[src/rtl/d1s_sweep_ctrl.sv]
// Sweep sequencer that exercises every input vector of the d1s4439 pattern
// detector and checks its output, reporting mismatch count, first failure and verdict.
module d1s_sweep_ctrl #(
   parameter int               WIDTH  = 3,
   parameter logic [WIDTH-1:0] MATCH  = 3'b110,
   parameter int               SETTLE = 2
) (
   input  logic             clk,
   input  logic             rst,
   input  logic             start,
   input  logic             abort,
   output logic [WIDTH-1:0] pattern,
   input  logic             dut_d,
   output logic             busy,
   output logic             done,
   output logic             pass,
   output logic [WIDTH:0]   err_count,
   output logic [WIDTH-1:0] first_fail,
   output logic             fail_valid
);

   localparam int               CW       = (SETTLE > 1) ? $clog2(SETTLE) : 1;
   localparam logic [CW-1:0]    CNT_LAST = CW'(SETTLE - 1);
   localparam logic [WIDTH-1:0] PAT_LAST = '1;

   typedef enum logic [1:0] {
      S_IDLE,
      S_SETTLE,
      S_SAMPLE,
      S_DONE
   } state_t;

   state_t           state_q;
   logic [CW-1:0]    cnt_q;
   logic [WIDTH-1:0] pattern_q;
   logic             busy_q;
   logic             done_q;
   logic             pass_q;
   logic [WIDTH:0]   err_count_q;
   logic [WIDTH-1:0] first_fail_q;
   logic             fail_valid_q;

   logic             mismatch;
   logic [WIDTH:0]   err_count_d;

   // The verdict is taken on the edge entering DONE, so it must include the last vector's result.
   always_comb begin
      mismatch    = (dut_d != (pattern_q == MATCH));
      err_count_d = err_count_q + {{WIDTH{1'b0}}, mismatch};
   end

   always_ff @(posedge clk) begin
      if (rst) begin
         state_q      <= S_IDLE;
         cnt_q        <= '0;
         pattern_q    <= '0;
         busy_q       <= 1'b0;
         done_q       <= 1'b0;
         pass_q       <= 1'b0;
         err_count_q  <= '0;
         first_fail_q <= '0;
         fail_valid_q <= 1'b0;
      end else begin
         done_q <= 1'b0;
         case (state_q)
            S_IDLE: begin
               if (start) begin
                  state_q      <= S_SETTLE;
                  busy_q       <= 1'b1;
                  cnt_q        <= '0;
                  pattern_q    <= '0;
                  pass_q       <= 1'b0;
                  err_count_q  <= '0;
                  first_fail_q <= '0;
                  fail_valid_q <= 1'b0;
               end
            end
            S_SETTLE: begin
               if (abort) begin
                  state_q   <= S_IDLE;
                  busy_q    <= 1'b0;
                  pattern_q <= '0;
               end else begin
                  cnt_q <= cnt_q + 1'b1;
                  if (cnt_q == CNT_LAST) begin
                     state_q <= S_SAMPLE;
                  end
               end
            end
            S_SAMPLE: begin
               if (abort) begin
                  state_q   <= S_IDLE;
                  busy_q    <= 1'b0;
                  pattern_q <= '0;
               end else begin
                  err_count_q <= err_count_d;
                  if (mismatch && !fail_valid_q) begin
                     first_fail_q <= pattern_q;
                     fail_valid_q <= 1'b1;
                  end
                  if (pattern_q == PAT_LAST) begin
                     state_q <= S_DONE;
                     busy_q  <= 1'b0;
                     done_q  <= 1'b1;
                     pass_q  <= (err_count_d == '0);
                  end else begin
                     state_q   <= S_SETTLE;
                     cnt_q     <= '0;
                     pattern_q <= pattern_q + 1'b1;
                  end
               end
            end
            S_DONE: begin
               state_q   <= S_IDLE;
               pattern_q <= '0;
            end
            default: begin
               state_q <= S_IDLE;
               busy_q  <= 1'b0;
            end
         endcase
      end
   end

   assign pattern    = pattern_q;
   assign busy       = busy_q;
   assign done       = done_q;
   assign pass       = pass_q;
   assign err_count  = err_count_q;
   assign first_fail = first_fail_q;
   assign fail_valid = fail_valid_q;

endmodule

[config.mk]
export PLATFORM = asap7
export DESIGN_NAME = d1s_sweep_ctrl
export DESIGN_NICKNAME = d
export VERILOG_FILES = /design/src/rtl/d1s_sweep_ctrl.sv
export SDC_FILE = /design/constraint.sdc
export NUM_CORES = 1
export LEC_CHECK = 0
export ABC_AREA = 1
export BUFFER_PORTS_ARGS = -buffer_cell BUFx2_ASAP7_75t_R
export CAP_MARGIN = 5
export CORE_ASPECT_RATIO = 2
export CORE_MARGIN = 2.5
export CORE_UTILIZATION = 39
export CORNER = WC
export CTS_BUF_LIST = BUFx8_ASAP7_75t_R BUFx16f_ASAP7_75t_R
export DETAILED_ROUTE_END_ITERATION = 8
export PLACE_DENSITY = 0.71
export SYNTH_ARGS = -nofsm -noshare
export SYNTH_HDL_FRONTEND = slang
export SYNTH_SLANG_ARGS = --single-unit
[constraint.sdc]
# times in ps, capacitances in fF
create_clock -name clk -period 1070 [get_ports clk]
set_clock_uncertainty 15 [all_clocks]
set_input_delay 107 -clock clk [delete_from_list [all_inputs] [get_ports clk]]
set_output_delay 107 -clock clk [all_outputs]
set_load 1 [all_outputs]
==> results of run 1 <==
## cell families (layout without fill, tap and decap cells)
| family | Yosys count | after routing | share of synthesized area |
|---|---|---|---|
| buffers and inverters | 35 | 52 | 0.136 |
| flip-flops | 17 | 17 | 0.323 |
| XOR/XNOR | 4 | 4 | 0.0427 |
| AND/OR/NAND/NOR | 44 | 44 | 0.322 |
| AO/OA/AOI/OAI | 26 | 26 | 0.177 |
## Yosys cell counts, drive strengths merged
library cell	n
AND2	6
AND3	7
AND4	1
AO21	8
AO32	1
AOI21	8
BUF	5
DFFHQN	17
INV	30
NAND2	10
NAND3	4
NOR2	14
OA21	6
OA211	1
OAI21	2
OR2	1
OR3	1
XOR2	4
## worst max path at each step
| stage | start | end | slack [ps] | cells after the start |
|---|---|---|---|---|
| global route | pattern[2] | err_count[2] | 621 | 8 |
| CTS | pattern[2] | err_count[2] | 636 | 8 |
| finish | pattern[2] | err_count[2] | 637 | 8 |
| global placement | abort | first_fail[0] | 631 | 8 |
| detailed placement | abort | first_fail[0] | 624 | 8 |
| floorplan | pattern[2] | err_count[2] | 661 | 8 |
## cell type report
cell class              instances  area (µm²)
clock inverters                 1      0.0583
flip-flops and latches         17        4.96
multi-input cells              74        8.31
well taps                      64        1.87
repair buffers                 18        1.31
clock buffers                   3       0.525
inverters                      30        1.44
fillers                       224        19.3
## power by group
part	switching (W)	total [W]	leakage, nW	internal (W)
clock	0.00000499	0.0000126	10.6	0.00000764
sequential	0.000000716	0.0000164	43.8	0.0000156
combinational	0.00000353	0.00000614	179	0.00000243
## metal layers
metal | vias to the layer above | GRT usage
M1 | 416 | -
M2 | 501 | 0.0368
M3 | 27 | 0.0655
M4 | 13 | 0.0140
M5 | 0 | 0.0103
M6 | 0 | 0
M7 | - | 0
## worst max-delay path, cell delays in order (launching register included)
cell and delay (ps):
DFFHQNx1 117, NOR2x2 45, AOI21x1 27, INVx2 24
AOI21x1 45, NAND2x1 25, XOR2x2 56, AO21x1 27
AND2x2 30
## state kept, by name, indices dropped and copies added (netlist names)
signal and flops:
err_count 4, first_fail 3, pattern 3, state_q 2, busy 1, cnt_q 1, done 1, fail_valid 1
pass 1
## metrics by stage
stage | cells | hold slack [ps] | setup slack [ps]
after floorplan | 126 | 77.9 | 661
after global placement | 203 | 83.3 | 631
after detailed placement | 203 | 82.8 | 624
after CTS | 207 | 62.0 | 636
after global routing | 207 | 63.5 | 621
final | 207 | 62.5 | 637
==> metrics, run 1 <==
outcome=finished clean; CTS max path bufs=2; cell area after synthesis=15.4 µm²; overall routing resource usage=0.0265; most frequent cells in the layout=25 x INVx1, 18 x BUFx2, 17 x DFFHQNx1, 12 x NOR2x1; post-synth top area cell=DFFHQNx1; Die Ht=13.9 µm; Final setup viols=0; Fin. Hold Viols=0; postcts setup bufs=0; fin crit period=433 ps; Crit Reg-Reg Endpoint=err_count[2]; vias in the first global route=1029; Achievable Freq=approximately 2.3 GHz; max cap viols=0; post-layout utilization of the core=0.489; fin. max-slew vios=0; post-cts resize count=0; TritonCTS clock tree=built; syn_nets=131; first-pass GRT wire length=between 400 and 500 µm; Worst Max-Slew Pin Slew=151 ps; unrepaired setup endpoints after global routing=no; total power=0.0000352 W; top cell type's share of synthesized area=0.323; Slew headroom=0.529; Syn Area/Cell=0.122 µm²; Synth area leaders=DFFHQNx1 32%, INVx1 7.1%, NOR2x1 6.8%, AOI21x1 6.1%, AO21x1 4.6%; Post-CTS Hold Buffers=0; Top Metal Used=M5; M4 WL post-DR=19 µm; register area share after synthesis=0.323; H-tree level count=1; Yosys cell types=30; reg2reg setup slack=637 ps; Worst-path clk slew=22 ps; CTS buffer count=3; HP Class=primary input to register; drt total wl=273 µm; CP Data Arrival Time=461 ps; worst hold endpoint=fail_valid; Final Instance Area=roughly 18 µm²; RePlAce Congestion=approximately 0.48; Critical Path Source Type=register; WL per Instance=around 1.3 µm; reg2reg start=pattern[2]; Yosys warning total=1; Post-layout nets=roughly 150; kind of critical path=register to register; Detail Route Antenna Nets=0; share of cells above drive strength 1=0.364; final worst path period share=0.404; static leakage=233 nW; CP Max Fanout=5; Routed M3 length=165 µm; Post-DP HPWL=242 µm; Pre-antenna DRT Iters=2; hold depth=2; starting density of the core=0.406; via count=957; Iter 0 DRT Violations=21; most common cell after layout, fill and taps aside=INVx1; Worst Path Required=between 1000 and 1500 ps; hold_sp=rst; pwr dens=1900 nW/µm²; Clk Latency, worst-skew pair=between 60 and 70 ps; Yosys reg bits=17; Max VDD drop=0.000820 V; n_diodes=0; CP Capture Type=register; synthesized instance count=126; largest net degree at the start of global routing=13; vias per cell=4.62; DP Area=17.9 µm²; Site Rows=32; die width=9.44 µm; area grow syn2layout=20.3%; r2r worst-path depth=8; TNS Setup=0 ps; CTS sink cnt=17; io pins=19; Post-route DRC=0; root buffer cell=BUFx8; number of port buffers=18; M2 wire length=78 µm; GR Overflow Total=0; core area=approximately 38 µm²; full die area=roughly 130 µm²
(Power assumes the default switching activity.)
==> inputs of run 2 (changes only) <==
- clock period: 1070 -> 440 ps (I/O delays scaled with it)
==> run 2 against run 1 <==
Combinational power grew to 2.5 times the previous value. Cell count grew 1.9%. Count of clock-buffer cells in the layout unchanged. Register-to-register slack got worse by 620 ps. Worst setup slack lost 620 ps. Worst hold slack worse by 43 ps. Largest cell class unchanged.
==> metrics, run 2 (synthesized netlist as in run 1, its figures left out) <==
Critical Path Source Type=register; overall routing resource usage=0.0272 (+0.000631); cell family with the largest share of critical-path delay=flip-flops; vias per cell=4.73 (+2.2%); Site Rows=32 (unchanged); most common cell after layout, fill and taps aside=INVx1; largest net degree at the start of global routing=13 (unchanged); CTS buffer count=3 (unchanged); worst hold endpoint=fail_valid; reg2reg setup slack=22 ps (-616 ps); Final Instance Area=18.8 µm² (+1.6%); Slew headroom=0.566 (+0.0374); Fin. Hold Viols=0 (unchanged); io pins=19 (unchanged); Post-route DRC=0 (unchanged); full die area=131 µm² (unchanged); hold_sp=rst; static leakage=238 nW (+2.1%); Worst-path clk slew=22 ps (about the same); fin crit period=418 ps (-14.1 ps); TNS Setup=0 ps (unchanged); outcome=finished clean; Post-layout nets=153 (+2.7%); Pre-antenna DRT Iters=2 (unchanged); Clk Latency, worst-skew pair=63 ps (about the same); postcts setup bufs=0 (unchanged); most frequent cells in the layout=25 x INVx1, 22 x BUFx2, 17 x DFFHQNx1, 12 x NOR2x1; Critical path buffers and inverters=1 (unchanged); Worst path slowest cell=DFFHQNx1; starting density of the core=0.406 (unchanged); Seq pwr share=0.459 (-0.007); final worst path period share=0.951 (+0.547); Achievable Freq=2.39 GHz (+3.4%); Final setup viols=0 (unchanged); Worst Max-Slew Pin Slew=139 ps (-12.0 ps); crit-path cells=NOR2x2, AOI21x1, INVx2, AOI21x1, NAND2x1, XOR2x2, AO21x1, AND2x2; hold_ws=19.4 ps (-43.1 ps); GR Overflow Total=0 (unchanged); H-tree level count=1 (unchanged); die width=9.44 µm (unchanged); core area=37.8 µm² (unchanged); kind of critical path=register to register; P_sw=0.0000229 W (+150%); Crit path largest cell delay=113 ps (-4 ps); Switching Fraction=0.266 (+0.00313); reg2reg start=pattern[1]; number of port buffers=18 (unchanged); Iter 0 DRT Violations=21 (unchanged); CP Max Fanout=4 (-1); CP Capture Type=register; via count=997 (+4.2%); combinational share of power=0.181 (+0.006); Crit path depth=8 (unchanged); fin. max-slew vios=0 (unchanged); Worst Path Required=469 ps (-629 ps); root buffer cell=BUFx8; CP Data Arrival Time=448 ps (-13 ps); Post-DP HPWL=236 µm (-2.4%); first-pass GRT wire length=445 µm (unchanged); critical path's most frequent cell=AOI21x1; Max VDD drop=0.00172 V (+110%); vias in the first global route=1032 (+0.29%); RePlAce Congestion=0.465 (-3.0%); DP Area=18.1 µm² (+1.2%); share of cells above drive strength 1=0.381 (+0.0173); clock network power share=0.360 (about the same); HP Class=primary input to register; Reg area=4.96 µm² (unchanged); Detail Route Antenna Nets=0 (unchanged); max cap viols=0 (unchanged); FILL cells=214 (-4.5%); Largest register FFs=4 (unchanged); CTS max path bufs=2 (unchanged); WL per Instance=1.30 µm (-1.5%); r2r worst-path depth=8 (unchanged); hold depth=3 (+1); unrepaired setup endpoints after global routing=no; TritonCTS clock tree=built; n_diodes=0 (unchanged); drt total wl=274 µm (+0.37%); Crit Reg-Reg Endpoint=err_count[2]; CP Launch Point=pattern[1]; Die Ht=13.9 µm (unchanged); area grow syn2layout=22.2%; pwr dens=4590 nW/µm² (+140%); Int Pwr=0.0000630 W (+150%); footprint of the multi-input gates=8.31 µm² (unchanged); CTS sink cnt=17 (unchanged)
## run 2: cell types whose count changed in the layout (fill, tap and decap cells not counted)
cell,change
BUFx2,+4
## run 2: power groups by stage
stage	sequential (W)	clock, W	combinational [W]
2_1_floorplan	0.0000401	0	0.0000142
4_1_cts	0.0000395	0.0000313	0.0000158
3_5_place_dp	0.0000407	0	0.0000156
3_3_place_gp	0.0000407	0	0.0000154
5_1_grt	0.0000396	0.0000329	0.0000164
6_report	0.0000396	0.0000310	0.0000156
## run 2: layer usage
metal | up-vias | routed length (µm) | global-route usage
M7 | - | 0 | 0
M6 | 0 | 0 | 0
M5 | 0 | 13 | 0.0136
M4 | 16 | 20 | 0.0134
M3 | 32 | 159 | 0.0646
M2 | 526 | 81 | 0.0386
M1 | 423 | - | -
## run 2: area by class of cell
type / count / share of cell area
tap: 64 / 0.0995
clock inverter: 1 / 0.00311
multi-input combinational: 74 / 0.443
timing repair buffer: 22 / 0.0855
clock buffer: 3 / 0.0280
inverter: 30 / 0.0769
sequential: 17 / 0.264
## run 2: timing repair
| item | 4_1_cts | 5_1_grt |
|---|---|---|
| hold buffers | 1 | 0 |
| resized for setup | 0 | 0 |
| hold endpoints to repair | 3 | 0 |
## run 2: metrics by stage
step	worst slack, ps	power, W	cells	util
floorplan	31.4	0.0000543	126	-
global placement	26.6	0.0000561	206	0.479
detailed placement	17.5	0.0000563	206	0.479
CTS	21.1	0.0000866	211	0.497
global route	4.24	0.0000889	211	0.497
finish	21.6	0.0000861	211	0.497
## run 2: worst min-delay path: cells and delay by family
family                 cells  cell delay, ps
buffers and inverters      2              56
AOI/OAI and AO/OA          1              17
## run 2: worst max-delay path by stage
stage,to,slack (ps)
floorplan,err_count[2],31
global placement,err_count[2],27
detailed placement,err_count[2],17
CTS,err_count[2],21
global route,err_count[2],4
finish,err_count[2],22
==> inputs of run 3 (changes only) <==
- CORE_MARGIN: 2.5 -> 2
- PLACE_DENSITY: 0.71 -> 0.58
==> run 3 against run 2 <==
Register-to-register slack barely moved. Cell area hardly changed. First-iteration DRC count down 90%. Combinational power is essentially flat. Worst setup slack gained 1.4 ps. Worst hold slack better by 2.0 ps. Count of clock-buffer cells in the layout did not move. Sequential power hardly changed. Maximum frequency grew 0.33%. Cell count is the same. Non-clock buffer count is the same.
==> metrics, run 3 (synthesized netlist as in run 1, its figures left out) <==
outcome=finished clean; HP Class=primary input to register; Slew headroom=0.550 (-0.0168); area grow syn2layout=22.1% (about the same); Detail Route Antenna Nets=0 (unchanged); vias per cell=4.80 (+1.6%); Post-route DRC=0 (unchanged); unrepaired setup endpoints after global routing=no; Achievable Freq=2.40 GHz (+0.33%); H-tree level count=1 (unchanged); static leakage=237 nW (-0.15%); fin. max-slew vios=0 (unchanged); Critical Path Source Type=register; Pre-antenna DRT Iters=2 (unchanged); WL per Instance=1.23 µm (-5.1%); GR Overflow Total=0 (unchanged); worst hold endpoint=cnt_q; Post-DP HPWL=219 µm (-7.2%); n_diodes=0 (unchanged); Clk Latency, worst-skew pair=62 ps (about the same); Final Instance Area=18.7 µm² (about the same); drt total wl=260 µm (-5.1%); Crit Reg-Reg Endpoint=err_count[2]; post-layout utilization of the core=0.496 (about the same); combinational share of power=0.183 (+0.002); CP Data Arrival Time=447 ps (about the same); DP Area=18.1 µm² (unchanged); final worst path period share=0.948 (-0.00309); Worst Max-Slew Pin Slew=144 ps (+5.37 ps); TNS Setup=0 ps (unchanged); vias in the first global route=1000 (-3.1%); via count=1013 (+1.6%); die width=8.44 µm (-11%); CTS buffer count=3 (unchanged); Int Pwr=0.0000629 W (-0.20%); Worst-path clk slew=20 ps (about the same); hold_sp=rst; full die area=109 µm² (-17%); RePlAce Congestion=0.496 (+6.6%); starting density of the core=0.406 (unchanged); share of cells above drive strength 1=0.374 (-0.00680); P_sw=0.0000222 W (-3.1%); largest net degree at the start of global routing=13 (unchanged); Seq pwr share=0.464 (+0.005); io pins=19 (unchanged); most frequent cells in the layout=26 x INVx1, 22 x BUFx2, 17 x DFFHQNx1, 12 x NOR2x1; Final setup viols=0 (unchanged); FILL cells=237 (+11%); most common cell after layout, fill and taps aside=INVx1; r2r worst-path depth=8 (unchanged); overall routing resource usage=0.0320 (+0.00479); Iter 0 DRT Violations=2 (-90%); hold_ws=21.4 ps (+2.00 ps); CTS max path bufs=2 (unchanged); Max VDD drop=0.00185 V (+7.5%); PnR worst setup slack=22.9 ps (+1.36 ps); reg2reg start=pattern[1]; hold depth=3 (unchanged); Switching Fraction=0.260 (-0.00577); Die Ht=12.9 µm (-7.2%); TritonCTS clock tree=built; CTS sink cnt=17 (unchanged); core area=37.8 µm² (unchanged); Worst Path Required=470 ps (about the same); Largest register FFs=4 (unchanged); reg2reg setup slack=23 ps (about the same); first-pass GRT wire length=437 µm (-1.8%); CP Max Fanout=4 (unchanged); kind of critical path=register to register; number of port buffers=18 (unchanged); fin crit period=417 ps (-1.36 ps); Setup WS pre-CTS=17.2 ps (-0.239 ps); max cap viols=0 (unchanged); pwr dens=4550 nW/µm² (-0.90%); clock network power share=0.354 (-0.006); Site Rows=32 (unchanged); CP Capture Type=register; root buffer cell=BUFx8; Post-layout nets=153 (unchanged); Fin. Hold Viols=0 (unchanged)
-- run 3: cell types whose count changed in the layout (fill, tap and decap cells not counted) --
cell   change
INVx1      +1
INVx2      -1
-- run 3: through the flow --
stage	power, W	std cells
final	0.0000853	211
after global routing	0.0000879	211
after CTS	0.0000859	211
after detailed placement	0.0000563	206
after global placement	0.0000562	206
after floorplan	0.0000543	126
-- run 3: worst max-delay path, stage by stage (launching register included) --
cell and delay [ps]:
DFFHQNx1 113, NOR2x2 40, AOI21x1 28, INVx2 23
AOI21x1 44, NAND2x1 24, XOR2x2 56, AO21x1 28
AND2x2 28
-- run 3: worst max-delay path by stage --
stage | startpoint | to | slack (ps) | depth (start not counted)
3_3_place_gp | pattern[1] | err_count[2] | 27 | 8
5_1_grt | pattern[1] | pass | 9 | 10
2_1_floorplan | pattern[2] | err_count[2] | 31 | 8
3_5_place_dp | pattern[1] | err_count[2] | 17 | 8
4_1_cts | pattern[1] | err_count[2] | 21 | 8
6_report | pattern[1] | err_count[2] | 23 | 8
-- run 3: power groups by stage --
stage                     registers (W)  logic (W)  clock network, W
after floorplan               0.0000401  0.0000142                 0
after global placement        0.0000407  0.0000155                 0
after detailed placement      0.0000407  0.0000156                 0
after CTS                     0.0000395  0.0000158         0.0000306
after global routing          0.0000396  0.0000165         0.0000318
final                         0.0000395  0.0000156         0.0000302
-- run 3: area by class of cell --
cell class                      instances  area [µm²]  share of cell area
Sequential cell                        17        4.96               0.264
Timing Repair Buffer                   22        1.60              0.0855
Inverter                               30        1.44              0.0770
Tap cell                               64        1.87              0.0995
Multi-Input combinational cell         74        8.31               0.443
Clock buffer                            3       0.525              0.0280
Clock inverter                          1      0.0437             0.00233
-- run 3: repair_timing --
action | CTS | global route
hold endpoints to repair | 4 | 0
hold buffers | 1 | 0
setup buffers | 0 | 0
resized for setup | 0 | 0
-- run 3: per-layer routing --
metal / vias up / wire length, µm / track usage
M7: - / 0 / 0
M6: 0 / 0 / 0
M5: 0 / 9 / 0.0130
M4: 14 / 19 / 0.0136
M3: 34 / 143 / 0.0697
M2: 542 / 88 / 0.0578
M1: 423 / - / -
